File: config.mk
export PLATFORM = asap7
export DESIGN_NAME = bcd_convert_ctrl
export DESIGN_NICKNAME = d
export VERILOG_FILES = /design/src/rtl/bcd_pkg.sv /design/src/rtl/bcd_add3.sv /design/src/rtl/bcd_convert_ctrl.sv
export SDC_FILE = /design/constraint.sdc
export NUM_CORES = 1
export LEC_CHECK = 0
export ABC_AREA = 1
export BUFFER_PORTS_ARGS = -buffer_cell BUFx4_ASAP7_75t_R
export CAP_MARGIN = 10
export CORE_ASPECT_RATIO = 1.25
export CORE_MARGIN = 1
export CORE_UTILIZATION = 36
export CORNER = WC
export CTS_BUF_LIST = BUFx2_ASAP7_75t_R BUFx4_ASAP7_75t_R BUFx8_ASAP7_75t_R
export DETAILED_ROUTE_END_ITERATION = 7
export SKIP_CTS_REPAIR_TIMING = 1
export SLEW_MARGIN = 20
export SYNTH_ARGS = -nofsm -noshare
export SYNTH_HDL_FRONTEND = slang
export SYNTH_SLANG_ARGS = --single-unit
export TNS_END_PERCENT = 30
File: constraint.sdc
# times in ps, capacitances in fF
create_clock -name clk -period 813 [get_ports clk]
set_input_delay 0 -clock clk [delete_from_list [all_inputs] [get_ports clk]]
set_output_delay 0 -clock clk [all_outputs]
set_load 5 [all_outputs]
File: src/rtl/bcd_pkg.sv
// Shared constants and FSM state encoding for the binary-to-BCD converter.
package bcd_pkg;
    localparam int W          = 20;
    localparam int NDIG       = 6;
    localparam int ACC_DIGITS = 7;
    localparam int CNT_W      = 5;

    typedef enum logic [1:0] {
        IDLE  = 2'd0,
        SHIFT = 2'd1,
        DONE  = 2'd2
    } state_t;
endpackage

File: src/rtl/bcd_add3.sv
// Double-dabble digit correction: adds 3 to a BCD digit that is 5 or more.
// Purely combinational, zero latency, no flow control.
module bcd_add3 (
    input  logic [3:0] digit,
    output logic [3:0] adjusted
);
    assign adjusted = (digit >= 4'd5) ? digit + 4'd3 : digit;
endmodule

File: src/rtl/bcd_convert_ctrl.sv
// Sequential 20-bit binary to 6-digit BCD converter using double-dabble.
// Start accepted at edge k gives a one-cycle done pulse after edge k+20.
// Start is ignored while busy; a start during the done cycle begins a new conversion.
module bcd_convert_ctrl
    import bcd_pkg::*;
#(
    parameter int W    = bcd_pkg::W,
    parameter int NDIG = bcd_pkg::NDIG
) (
    input  logic         clk,
    input  logic         rst,
    input  logic         start,
    input  logic [W-1:0] value,
    output logic         busy,
    output logic         done,
    output logic         ovf,
    output logic [3:0]   dres0,
    output logic [3:0]   dres1,
    output logic [3:0]   dres2,
    output logic [3:0]   dres3,
    output logic [3:0]   dres4,
    output logic [3:0]   dres5
);
    localparam int ACC_W = 4 * ACC_DIGITS;
    localparam int RES_W = 4 * NDIG;

    state_t             state;
    state_t             state_nx;
    logic [W-1:0]       sr;
    logic [W-1:0]       sr_nx;
    logic [ACC_W-1:0]   acc;
    logic [ACC_W-1:0]   acc_adj;
    logic [ACC_W-1:0]   acc_nx;
    logic [CNT_W-1:0]   cnt;
    logic [RES_W-1:0]   res;
    logic               ovf_q;
    logic               last_iter;

    for (genvar g = 0; g < ACC_DIGITS; g++) begin : g_add3
        bcd_add3 u_add3 (
            .digit    (acc[4*g +: 4]),
            .adjusted (acc_adj[4*g +: 4])
        );
    end

    assign {acc_nx, sr_nx} = {acc_adj, sr} << 1;
    assign last_iter       = (cnt == CNT_W'(W - 1));

    always_comb begin
        state_nx = state;
        case (state)
            IDLE:    if (start) state_nx = SHIFT;
            SHIFT:   if (last_iter) state_nx = DONE;
            DONE:    state_nx = start ? SHIFT : IDLE;
            default: state_nx = IDLE;
        endcase
    end

    always_ff @(posedge clk) begin
        if (rst) begin
            state <= IDLE;
        end else begin
            state <= state_nx;
        end
    end

    always_ff @(posedge clk) begin
        if (rst) begin
            sr    <= '0;
            acc   <= '0;
            cnt   <= '0;
            res   <= '0;
            ovf_q <= 1'b0;
        end else begin
            case (state)
                IDLE, DONE: begin
                    if (start) begin
                        sr  <= value;
                        acc <= '0;
                        cnt <= '0;
                    end
                end
                SHIFT: begin
                    sr  <= sr_nx;
                    acc <= acc_nx;
                    cnt <= cnt + 1'b1;
                    // Results only move on the final iteration so they hold during SHIFT.
                    if (last_iter) begin
                        res   <= acc_nx[RES_W-1:0];
                        ovf_q <= |acc_nx[ACC_W-1:RES_W];
                    end
                end
                default: ;
            endcase
        end
    end

    assign busy  = (state == SHIFT);
    assign done  = (state == DONE);
    assign ovf   = ovf_q;
    assign dres0 = res[3:0];
    assign dres1 = res[7:4];
    assign dres2 = res[11:8];
    assign dres3 = res[15:12];
    assign dres4 = res[19:16];
    assign dres5 = res[23:20];
endmodule

== Word-level counts from Yosys, hierarchy flattened ==
Index checks and enable logic that the tools add are counted.

* $add $sub $neg: 8
* Order comparisons: 7
* Equal/unequal tests: 6
* Mux-type cells: 17
* Reductions and logical operators: 7

{| class="wikitable"
|+ Operators with widths
! cell !! number
|-
| 28-bit one-hot mux with 2 select lines || 1
|-
| 20-bit one-hot mux with 2 select lines || 1
|-
| 4-bit by 3-bit greater-or-equal comparator with 1-bit output (second input constant) || 7
|-
| 28-bit two-way mux || 1
|-
| 4-bit by 2-bit adder with 4-bit output (second input constant) || 6
|-
| 4-bit two-way mux || 6
|-
| 20-bit two-way mux || 1
|-
| 5-bit one-hot mux with 2 select lines || 1
|-
| 2-bit one-hot mux with 3 select lines || 1
|-
| 2-bit AND reduction || 3
|-
| 5-bit by 1-bit adder with 5-bit output (second input constant) || 1
|-
| 5-bit == test (second input constant) || 1
|-
| 5-bit two-way mux || 1
|-
| 2-bit two-way mux || 2
|-
| 2-bit inequality test (second input constant) || 2
|-
| 4-bit OR reduction || 1
|-
| 3-bit by 2-bit adder with 3-bit output (second input constant) || 1
|-
| 3-bit two-way mux || 1
|-
| 2-bit by 1-bit == test with 1-bit output (second input constant) || 1
|-
| 2-bit == test (second input constant) || 1
|-
| 2-bit zero test || 1
|-
| 2-bit by 1-bit inequality test with 1-bit output (second input constant) || 1
|-
| 2-bit nonzero test || 1
|-
| 2-bit OR reduction || 1
|-
| 1-bit two-way mux || 1
|}

* Bits in registers: 80
* Input bits: 23

== Depth between registers and ports, before layout ==
Gate-level depths: netlist of run 1.

* Depth after elaboration: 4
* Gate-level depth with buffers: 8
* Depth with buffers taken out: 7

== Modules after synthesis ==
From an unflattened synthesis of run 1, not the netlist that was laid out.

* Cells, all modules: 519
* Area, all modules: 68.701 sq um

{| class="wikitable"
|+ Modules (own cells, without submodules)
! module !! times used !! cells an instance !! area each (sq um) !! seq. area each (sq um)
|-
| bcd_convert_ctrl || 1 || 414 || 57.372 || 23.328
|-
| bcd_add3 || 7 || 15 || 1.618 || 0.000
|}

== Least setup slack after synthesis of run 1 ==
Ideal clock, no wire load.

* Kind: reg-to-reg
* Start point: reg state[0]
* End point: reg sr[16]
* Arrival time: 307.4 ps
* Slack: 475.8 ps
* Stages on the path, launching flop included: 7
* Path buffers: 2
* Path through: DFFHQNx1 > NAND2x2 > INVx3 > BUFx6f > BUFx12f > OR3x1 > AOI21x1

* Word-level cells in the longest chain between the ends: 4
* Elaborated cells on any way between the ends: 8

{| class="wikitable"
|+ Ends and longest elaborated chain
! element !! RTL line !! text
|-
| start, declared || bcd_convert_ctrl.sv:27 || <nowiki>state_t state;</nowiki>
|-
| start signal, assigned || bcd_convert_ctrl.sv:63 || <nowiki>state <= state_nx;</nowiki>
|-
| 2-bit == test / 2-bit zero test (equally long branches) || bcd_convert_ctrl.sv:75 || <nowiki>case (state)</nowiki>
|-
| 2-bit OR reduction || bcd_convert_ctrl.sv:75 ||
|-
| 2-bit inequality test (no line) / 2-bit nonzero test (equally long branches) || - ||
|-
| 2-bit AND reduction (no line) || - ||
|-
| end signal, assigned || bcd_convert_ctrl.sv:78 || <nowiki>sr <= value;</nowiki>
|-
| end signal, assigned || bcd_convert_ctrl.sv:84 || <nowiki>sr <= sr_nx;</nowiki>
|-
| end, declared || bcd_convert_ctrl.sv:29 || <nowiki>logic [W-1:0] sr;</nowiki>
|}

Parallel ways exist; a longest one is shown, timed or not.
A chain may end at the register's enable or synchronous reset.

== Worst setup path in the final report of run 1 ==
* Start point: reg state[0]
* End point: reg acc[19]

* Word-level cells in the longest chain between the ends: 4
* Elaborated cells on any way between the ends: 8

{| class="wikitable"
|+ Ends and longest elaborated chain
! element !! RTL line !! text
|-
| 2-bit == test / 2-bit zero test (equally long branches) || bcd_convert_ctrl.sv:75 ||
|-
| 2-bit OR reduction || bcd_convert_ctrl.sv:75 ||
|-
| 2-bit inequality test (no line) / 2-bit nonzero test (equally long branches) || - ||
|-
| 2-bit AND reduction (no line) || - ||
|-
| end signal, assigned || bcd_convert_ctrl.sv:85 || <nowiki>acc <= acc_nx;</nowiki>
|-
| end, declared || bcd_convert_ctrl.sv:31 || <nowiki>logic [ACC_W-1:0] acc;</nowiki>
|}

Parallel ways exist; a longest one is shown, timed or not.

==> results.txt, run 1 <==
- The clock passes through at most 2 buffers.
- The routed design uses 60 µm of M4 wire.
- The via count of the first global-routing pass is 4111.
- Once detail routing completed, the nets flagged for antenna violations numbered 0.
* Slew Limit Fails: 0
- For the pin with the worst max-slew slack, the measured transition is 231 ps.
* Summed instance area of the synthesized netlist: 64.8 µm²
- The first global-routing pass estimated 1810 µm of wire.
* Number of different library cells in the post-synthesis netlist: 31
- Setup repair after global routing left no endpoint under its margin.
- CTS clk-pin slew, worst paths: 39 ps
- Final RePlAce weighted congestion: 0.518
- Post-synthesis sequential element count: 80
- The repair_antennas step left the layout with diodes totalling 0.
- Total CTS buffers: 9
* Maximum vdd drop: 0.617 mV
* Placed standard-cell area: 69.9 µm²
* Sequential share of the synthesized area: 36.0%
* Y dimension of the die: 17 µm
* Layout cell share with drive strength beyond 1: 31.2%
- Count of buffers inserted at the top-level ports: 49
- Sum of M3 wire segment lengths after detailed routing: 543 µm
* Shortest clock period the worst path allows after layout: 467 ps
- Cell type contributing the most total cell area after synthesis: DFFHQNx1
* Final hold slack: 0.705 ps
- Cells fill 43.1% of the core in the end.
* Ratio of total power to cell area: 2290 mW/mm²
* CTS tree: done
- The worst hold path begins at rst.
- STA classifies the critical path startpoint as a flop.
* Die extent in x: 14 µm
- Root Buffer Master: BUFx4
* Count of buffering cells on the critical path with inverters included: 1
* Power Total: 0.000175 W
- Of the post-synthesis cell area, the dominant cell type holds 36.0%.
- Worst Setup End Kind: flop
* Syn. warnings: 1
- For this run, design rule violations remaining after detail routing come to 0.
- Across the run, the number of max-cap violations was 0.
- Data arrives at the worst endpoint at 541 ps.
* Area growth from synthesis to final layout: 17.7%
- DPL Wire Length: 739 µm
* M2 wire length: 441 µm
- Each instance of the synthesized netlist takes up on average 0.128 µm².
* Number of standard cells after synthesis: 507
- In this run, the number of DRC markers left after iteration 0 of detailed routing was 66.
* Initial DRT Pass Iterations: 3
- Slowest CP cell: BUFx2
- Setup violations remaining at the end of the flow were counted as 0.
* Count of final hold-check violations: 0
* Tightest Hold Check Type: input port to flop
- Net count of the mapped netlist: 530
- By startpoint and endpoint, the worst setup path is classified as flop to flop.
* Core area: 177 µm²
- In this run the worst setup path begins at state[0].
* Req. time, crit path: 888 ps
- Wire length reported by the detailed router: 1080 µm
- Maximum cell stage delay along the critical path: 132 ps
* Count of clock tree sinks: 80
* Share of the cycle needed by the critical path after routing: 57.4%
- Cell types with the largest area share after synthesis: DFFHQNx1 (36%), AOI21x1 (13%), OAI21x1 (6.3%), NOR2x1 (5.4%), INVx1 (5.3%)
- Worst-case clock skew: 6.79 ps
- Top fanout value on the critical path: 26
- The flow ran to the end, and the final reports show no timing, DRC or antenna violations.
* Detailed-route via count: 4304
* Full die area: 238 µm²
- Total Routing Usage GR: 5.90%
- Final design area excluding fillers: 76.3 µm²
* Leftover overflow at the end of global routing: 0
- Launch point of the worst reg-to-reg path: state[0]
- The later pin in the worst-skew pair is clocked with a latency of 95 ps.
- Fill cell total of the finished layout: 927
* Lkg Pwr: 1030 nW
* Htree depth: 3
- Entering global routing, the biggest net connects 59 pins.
- Walking the worst path, the cells encountered are NOR2x2 -> BUFx2 -> AND3x1 -> OA21x2.
* Effective utilization at floorplan: 36.6%
- Crit-path leading delay family: simple AND/OR/NAND/NOR gates
- Max Clock Freq: 2140 MHz
- Final-layout setup total negative slack: 0 ps
* Count of standard-cell rows: 55
- In this run the count of I/O pins placed on the die edge is 50.
- Measured against its own limit, the worst slew margin works out to 27.9%.
- Nets: 625
- Wire length per cell: 1.51 µm
- Vias per cell: 6.01
[sequential cells by signal, indices dropped and copies added (netlist names)]
name and cells:
acc 28, res 24, sr 20, cnt 5
state 2, ovf 1
[power breakdown]
| group | internal, W | total (W) | leakage [nW] | switching (W) |
|---|---|---|---|---|
| sequential | 0.0000938 | 0.0000953 | 205 | 0.00000135 |
| combinational | 0.0000104 | 0.0000246 | 801 | 0.0000134 |
| clock | 0.0000240 | 0.0000549 | 25.2 | 0.0000308 |
| total | 0.000128 | 0.000175 | 1030 | 0.0000456 |
[cell type report]
type                            count  area, µm²  share of cell area, %
Multi-Input combinational cell    311       34.2                   44.8
Timing Repair Buffer              114       10.1                   13.2
Sequential cell                    80       23.3                   30.6
Clock inverter                      3      0.204                  0.268
Clock buffer                       12       1.34                   1.76
Inverter                           86       3.92                   5.14
Tap cell                          110       3.21                   4.20
[path summary, 6_finish.rpt]
kind,to,slack [ps],cells past startpoint
setup reg to reg,acc[19],346,4
setup / recovery,acc[19],346,4
hold reg to reg,sr[17],99,2
hold / removal,sr[13],0.7,2
[through the flow]
stage	setup slack, ps	std cells
after floorplan	476	507
after global placement	350	639
after detailed placement	345	639
after CTS	343	654
after global routing	331	716
final	346	716
[cell usage after synthesis]
cell and count:
AND2x2 14, AND2x4 1, AND3x1 6, AO21x1 12, AO22x1 1, AOI211x1 1, AOI21x1 70, AOI22x1 18
BUFx12f 4, BUFx2 15, BUFx3 6, BUFx4f 1, BUFx6f 4, DFFHQNx1 80, INVx1 79, INVx2 3
INVx3 4, NAND2x1 21, NAND2x2 4, NAND3x1 1, NOR2x1 40, NOR2x2 2, NOR3x1 14, OA211x2 1
OA21x2 14, OAI21x1 35, OAI22x1 1, OR2x2 4, OR3x1 38, XNOR2x2 1, XOR2x2 12
[worst register-to-register path: stages, from the launching register on]
cell and delay (ps):
DFFHQNx1 119, NOR2x2 96, BUFx2 134, AND3x1 67, OA21x2 33
[per-layer routing]
layer,track usage [%],share of wire [%],vias up
M7,0,0,-
M4,2.03,5.6,33
M3,12.1,50,120
M5,2.42,3.1,0
M6,0,0,0
M2,12.3,41,2320
M1,-,-,1831
[logic make-up (layout without fill, tap and decap cells)]
logic type / count (synthesis) / in the layout / share of synthesized area, %
buf+inv: 116 / 215 / 11.2
compound gates: 153 / 153 / 27.6
flops: 80 / 80 / 36.0
simple gates: 145 / 145 / 21.9
xor+xnor: 13 / 13 / 3.22
[cells in the final DEF (no fill, tap or decap), drive strengths merged]
cell type    n
NAND3        1
INV         89
OA211        1
BUF        126
NAND2       25
AO22         1
AOI21       70
NOR2        42
AOI22       18
AO21        12
AOI211       1
OAI22        1
AND2        15
OAI21       35
AND3         6
OA21        14
DFFHQN      80
XNOR2        1
OR2          4
NOR3        14
OR3         38
XOR2        12
Note: power is estimated with default switching activity, not from simulation.
==> run 2, diff against run 1 <==
clock period = 445 ps   (was 813 ps; I/O delays follow)
==> run 2 against run 1 <==
Effect of this change: worst setup slack got worse by 320 ps; register-to-register slack lost 310 ps; sequential cell count unchanged; clock skew is 0.35 ps lower; critical path depth is 1 lower; core utilization increased by 0.99 points; hold slack improved by 8.2 ps; critical endpoint is now busy.
==> results.txt, run 2 (synthesis results as in run 1) <==
- The run finished with clean final reports.
* Cell total after placement: 646 (+1.1%)
- Residual DRC count: 0 (unchanged)
* Startpoint Class: flop
* Count of standard-cell rows: 55 (unchanged)
- The fraction of power spent switching nets came to 27.0% (+0.95 points).
* Signal arrival time at the worst endpoint: 420 ps (-121 ps)
- Maximum vdd drop: 1.21 mV (+96%)
* Count of buffers inserted at the top-level ports: 49 (unchanged)
- The area of the core is 177 µm² (unchanged).
* Shortest clock period the worst path allows after layout: 420 ps
* Max Clock Freq: 2380 MHz
- Maximum cell stage delay along the critical path: 118 ps (-13 ps)
- CTS tree: done
- Area growth from synthesis to final layout: 20.4%
* Headroom to the max-slew limit: 36.1% (+8.3 points)
* Initial DRT Pass Iterations: 3 (unchanged)
- The largest registers in the layout are acc (28), res (24), sr (20).
* Highest metal layer with signal wires: M5
* Slowest CP cell: DFFHQNx1
* Tightest Hold Check Type: input port to flop
- Setup repair after global routing left no endpoint under its margin.
- The routed length on M3 is 569 µm (+4.8%).
* Top fanout value on the critical path: 33 (+27%)
- Slew Limit Fails: 0 (unchanged)
- Total CTS buffers: 9 (unchanged)
- Die extent in x: 14 µm (unchanged)
- The die height was 17 µm (unchanged).
- Worst Reg-to-Reg Cells: 6 (+2)
- Number of top-level pins: 50 (unchanged)
- The critical path ends at busy.
- Clock network power share: 30.8% (-0.6 points)
- The critical path is of the flop to output port type.
- Highest-count cells in the layout ignoring fill and taps: BUFx2 (85), DFFHQNx1 (80), INVx1 (79)
* Post-layout instance count excluding filler cells: 742 (+3.6%)
- The number of max-cap violations came to 0 (unchanged).
- The number of hold violations in the final report came to 0 (unchanged).
- The number of buffers between clock root and the deepest sink is 2 (unchanged).
* Combinational cell fraction of total power: 14.8% (+0.7 points)
* Most frequent standard cell in the layout excluding fill and tap cells: BUFx2
- Slew at the pin closest to its max-slew limit: 204 ps (-26.4 ps)
- The wire length after detailed routing is 1090 µm (+0.65%).
- The die footprint is 238 µm² (unchanged).
- Lkg Pwr: 1070 nW (+3.6%)
* Endpoint of the lowest-slack register-to-register path: sr[10]
* Layout cell share with drive strength beyond 1: 34.0% (+2.8 points)
- Root Buffer Master: BUFx4
- The pre-CTS setup slack came to 60.1 ps (-285 ps).
- Htree depth: 3 (unchanged)
* Final RePlAce weighted congestion: 0.523 (+0.99%)
- The number of clock sinks is 80 (unchanged).
* Iteration-0 DRC Markers: 71 (+7.6%)
- The worst setup margin is 25.1 ps (-321 ps).
- Flip-flop count of the largest register after layout: 28 (unchanged)
- The remaining antenna violation count after routing was 0 (unchanged).
- The clock skew was 6.44 ps (-0.353 ps).
* Top register by number of flip-flops: acc
* Maximum number of pins on one net before global-route repair: 47 (-20%)
* Start point of the critical path: state[0]
- Cells along the critical path: NOR2x2 -> BUFx5 -> BUFx4
- Final design area excluding fillers: 78.0 µm² (+2.3%)
- Leftover overflow at the end of global routing: 0 (unchanged)
- The number of vias in the routed layout was 4359 (+1.3%).
- The HPWL after detailed placement is 778 µm (+5.3%).
- The final setup violation count is 0 (unchanged).
- The proportion of power drawn by flip-flops and latches came to 54.5% (about the same).
* Vias per cell: 5.87 (-2.3%)
* Effective utilization at floorplan: 36.6% (unchanged)
* Ratio of total power to cell area: 4090 mW/mm² (+79%)
* Share of the cycle needed by the critical path after routing: 94.4%
* Worst Setup End Kind: output port
* Pint: 0.000232 W (+81%)
* Number of global-route vias before repair: 3862 (-6.1%)
* Net load switching power: 0.0000863 W (+89%)
- Diodes inserted: 0 (unchanged)
- The clock transition time at the flip-flop clock pins of the worst setup and hold paths came to 37 ps (-2 ps).
- WL M4: 52 µm (-13%)
- Total Routing Usage GR: 5.67% (-0.23 points)
- Launch point of the worst reg-to-reg path: state[0]
- Wire length per cell: 1.46 µm (-2.9%)
* M2 wire length: 435 µm (-1.4%)
- The critical path required time was 445 ps (-443 ps).
* First-pass GRT wire length: 1740 µm (-3.7%)
* Skew-Pair Late Insertion Delay: 94 ps (about the same)
- The cell area after placement was 70.6 µm² (+1.1%).
* Setup slack, reg-to-reg: 32 ps (-315 ps)
- Nets: 650 (+4.0%)
==> run 2: cell count changes in the layout (fill, tap and decap cells not counted) <==
cell     change
BUFx5        +1
BUFx12       -1
BUFx6f       +3
INVx3        -2
INVx4        +3
INVx2        +1
BUFx3        +1
BUFx8        -1
BUFx12f      -1
BUFx2       +22
==> run 2: metal layers <==
metal  vias to the layer above  global-route usage (%)
M7                           -                       0
M6                           0                       0
M5                           0                    2.08
M4                          32                    1.92
M3                         114                    11.6
M2                        2331                    12.1
M1                        1882                       -
==> run 2: stage by stage <==
step           power [W]  util [%]  hold slack [ps]  setup TNS [ps]
2_1_floorplan   0.000212         -             12.4               0
3_3_place_gp    0.000217      39.9             51.7               0
3_5_place_dp    0.000217      39.9             52.1               0
4_1_cts         0.000311      40.7            -57.5           -4.45
5_1_grt         0.000330      44.0             4.41               0
6_report        0.000319      44.0             8.90               0
==> run 2: final cells by class <==
| class | count | area [µm²] |
|---|---|---|
| Timing Repair Buffer | 139 | 11.9 |
| Sequential cell | 80 | 23.3 |
| Multi-Input combinational cell | 311 | 34.2 |
| Clock buffer | 11 | 1.17 |
| Fill cell | 929 | 99.2 |
| Inverter | 86 | 3.92 |
| Tap cell | 110 | 3.21 |
| Clock inverter | 5 | 0.379 |
==> run 2: worst min-delay path by stage <==
stage | startpoint | endpoint | slack, ps | depth (start not counted)
after detailed placement | value[15] | sr[15] | 52 | 3
final | rst | sr[14] | 9 | 4
after CTS | value[10] | sr[10] | -57 | 3
after global routing | rst | sr[8] | 4 | 4
after floorplan | value[16] | sr[16] | 12 | 2
after global placement | value[4] | sr[4] | 52 | 3
==> run 2: critical path: cells and delay by family (launching register included) <==
family / cells / cell delay, ps
buffers and inverters: 2 / 146
DFF: 1 / 118
and+or+nand+nor: 1 / 54
==> run 2: power by group through the flow <==
stage                      Clock, W  Combinational [W]  Sequential (W)
after floorplan                   0          0.0000310        0.000181
after global routing       0.000106          0.0000496        0.000174
after CTS                  0.000101          0.0000365        0.000174
after global placement            0          0.0000362        0.000181
final                     0.0000983          0.0000472        0.000174
after detailed placement          0          0.0000364        0.000181
==> run 3, diff against run 2 <==
==> constraint.sdc (replaced) <==
# times in ps, capacitances in fF
create_clock -name clk -period 445 [get_ports clk]
set_input_delay 66.75 -clock clk [delete_from_list [all_inputs] [get_ports clk]]
set_output_delay 66.75 -clock clk [all_outputs]
set_load 5 [all_outputs]
==> run 3 against run 2 <==
Effect of this change: count of clock-buffer cells in the layout down 1; largest power group unchanged; core utilization is 3.2 points lower; sequential power about the same; worst setup slack worse by 0.53 ps.
==> results.txt, run 3 (synthesis results as in run 1) <==
- The number of hold violations in the final report is 0 (unchanged).
* Max-capacitance violation count: 0 (unchanged)
- The initial standard-cell utilization of the core is 36.6% (unchanged).
- The library cells used most frequently in the layout, excluding fill and tap cells, are DFFHQNx1 (80), INVx1 (79), AOI21x1 (70).
* Full die area: 238 µm² (unchanged)
- Number of global-route vias before repair: 4086 (+5.8%)
- The critical path required time came to 378 ps (-67 ps).
- Area growth from synthesis to final layout: 11.7%
- The number of optimization iterations in the first detailed-route pass is 4 (+1).
- Tightest Hold Check Type: input port to flop
- Y dimension of the die: 17 µm (unchanged)
- The number of DRC violations after detailed-routing iteration 0 came to 72 (+1.4%).
- Skew-Pair Late Insertion Delay: 96 ps (+2 ps)
* Max Clock Freq: 2380 MHz (-0.13%)
- The number of placement rows was 55 (unchanged).
- Count of buffers inserted at the top-level ports: 49 (unchanged)
* Post-layout utilization of the core: 40.9% (-3.2 points)
- The worst setup margin came to 24.5 ps (-0.535 ps).
- Share of the cycle needed by the critical path after routing: 94.5% (+0.12 points)
- The clock skew came to 6.84 ps (+0.404 ps).
* Unrepaired setup endpoints after global routing: no
* Final-layout setup total negative slack: 0 ps (unchanged)
* Outcome: completed
- The clock buffer count from CTS is 9 (unchanged).
* Shortest clock period the worst path allows after layout: 420 ps (+0.534 ps)
* Worst Setup End Kind: output port
- STA classifies the critical path startpoint as a flop.
- The global placement routability congestion is 0.525 (+0.38%).
- Longest Clk Path Bufs: 2 (unchanged)
- Root Buffer Master: BUFx4
- Maximum number of pins on one net before global-route repair: 47 (unchanged)
* Leftover overflow at the end of global routing: 0 (unchanged)
- The largest registers in the layout are acc (28), res (24), sr (20).
- Vias per cell: 6.15 (+4.7%)
* Die extent in x: 14 µm (unchanged)
- The total global-route track usage came to 5.91% (+0.24 points).
- CTS tree: done
- The area of the core was 177 µm² (unchanged).
* Power Total: 0.000306 W (-4.4%)
- Worst setup path category: flop to output port
* Signal arrival time at the worst endpoint: 354 ps (-66 ps)
- DPL Wire Length: 788 µm (+1.3%)
* Count of clock tree sinks: 80 (unchanged)
- The relative max-transition margin is 38.2% (+2.1 points).
- The layout net count was 573 (-12%).
* Diodes inserted: 0 (unchanged)
- Htree depth: 3 (unchanged)
- Top fanout value on the critical path: 14 (-58%)
* Number of top-level pins: 50 (unchanged)
- Layout cell share with drive strength beyond 1: 24.9% (-9.2 points)
- Slew at the pin closest to its max-slew limit: 198 ps (-6.77 ps)
- The mean routed wirelength per cell came to 1.62 µm (+10%).
- Counting flops per register, the top entry is acc.
- The global-route wire length before repair was 1810 µm (+4.0%).
* Final setup viols: 0 (unchanged)
- CTS clk-pin slew, worst paths: 40 ps (+3 ps)
* Fill cell total of the finished layout: 860 (-7.4%)
- The areal power density over the cells came to 4220 mW/mm² (+3.1%).
* Flip-flop count of the largest register after layout: 28 (unchanged)
- Slew Limit Fails: 0 (unchanged)
- Residual DRC count: 0 (unchanged)
- The worst supply voltage drop on vdd came to 1.20 mV (-0.96%).
- Detailed-route via count: 4091 (-6.1%)
* Wire length reported by the detailed router: 1070 µm (-1.0%)
- The worst hold slack came to 10.7 ps (+1.81 ps).
- Most frequent standard cell in the layout excluding fill and tap cells: DFFHQNx1
* Lkg Pwr: 981 nW (-8.3%)
- Worst slack after detailed placement: 59.0 ps (-1.04 ps)
- The remaining antenna violation count after routing came to 0 (unchanged).
-- run 3: cell type report --
type / instances / area [µm²] / area share, %
Tap cell: 110 / 3.21 / 4.43
Sequential cell: 80 / 23.3 / 32.2
Multi-Input combinational cell: 311 / 34.2 / 47.2
Inverter: 86 / 3.92 / 5.42
Timing Repair Buffer: 62 / 6.34 / 8.76
Clock buffer: 10 / 0.991 / 1.37
Clock inverter: 6 / 0.423 / 0.584
-- run 3: path summary, 6_finish.rpt --
check        startpoint       to  slack [ps]  cells past startpoint
min           value[12]   sr[12]          11                      3
min reg2reg      sr[15]   sr[16]          96                      3
max            state[0]     busy          25                      3
max reg2reg      cnt[0]  res[16]          52                      6
-- run 3: power breakdown --
part	total (W)	switching [W]	internal, W
logic	0.0000376	0.0000231	0.0000138
clock network	0.0000940	0.0000598	0.0000342
registers	0.000174	0.00000251	0.000171
total	0.000306	0.0000854	0.000219
-- run 3: worst max-delay path, cell delays in order (launching register included) --
cell      delay, ps
DFFHQNx1        119
NOR2x2           42
BUFx6f           45
BUFx4            53
-- run 3: per-layer routing --
layer	part of all wire (%)	vias up	track usage [%]	wire, µm
M3	50	129	12.2	538
M5	3.7	0	2.42	40
M6	0	0	0	0
M7	0	-	0	0
M2	40	2196	12.3	428
M1	-	1728	-	-
M4	6.2	38	1.90	67
-- run 3: stage by stage --
stage               instance area (µm²)  cells
floorplan                          64.8    507
global placement                   71.0    649
detailed placement                 71.0    649
CTS                                72.4    665
global route                       72.4    665
finish                             72.4    665
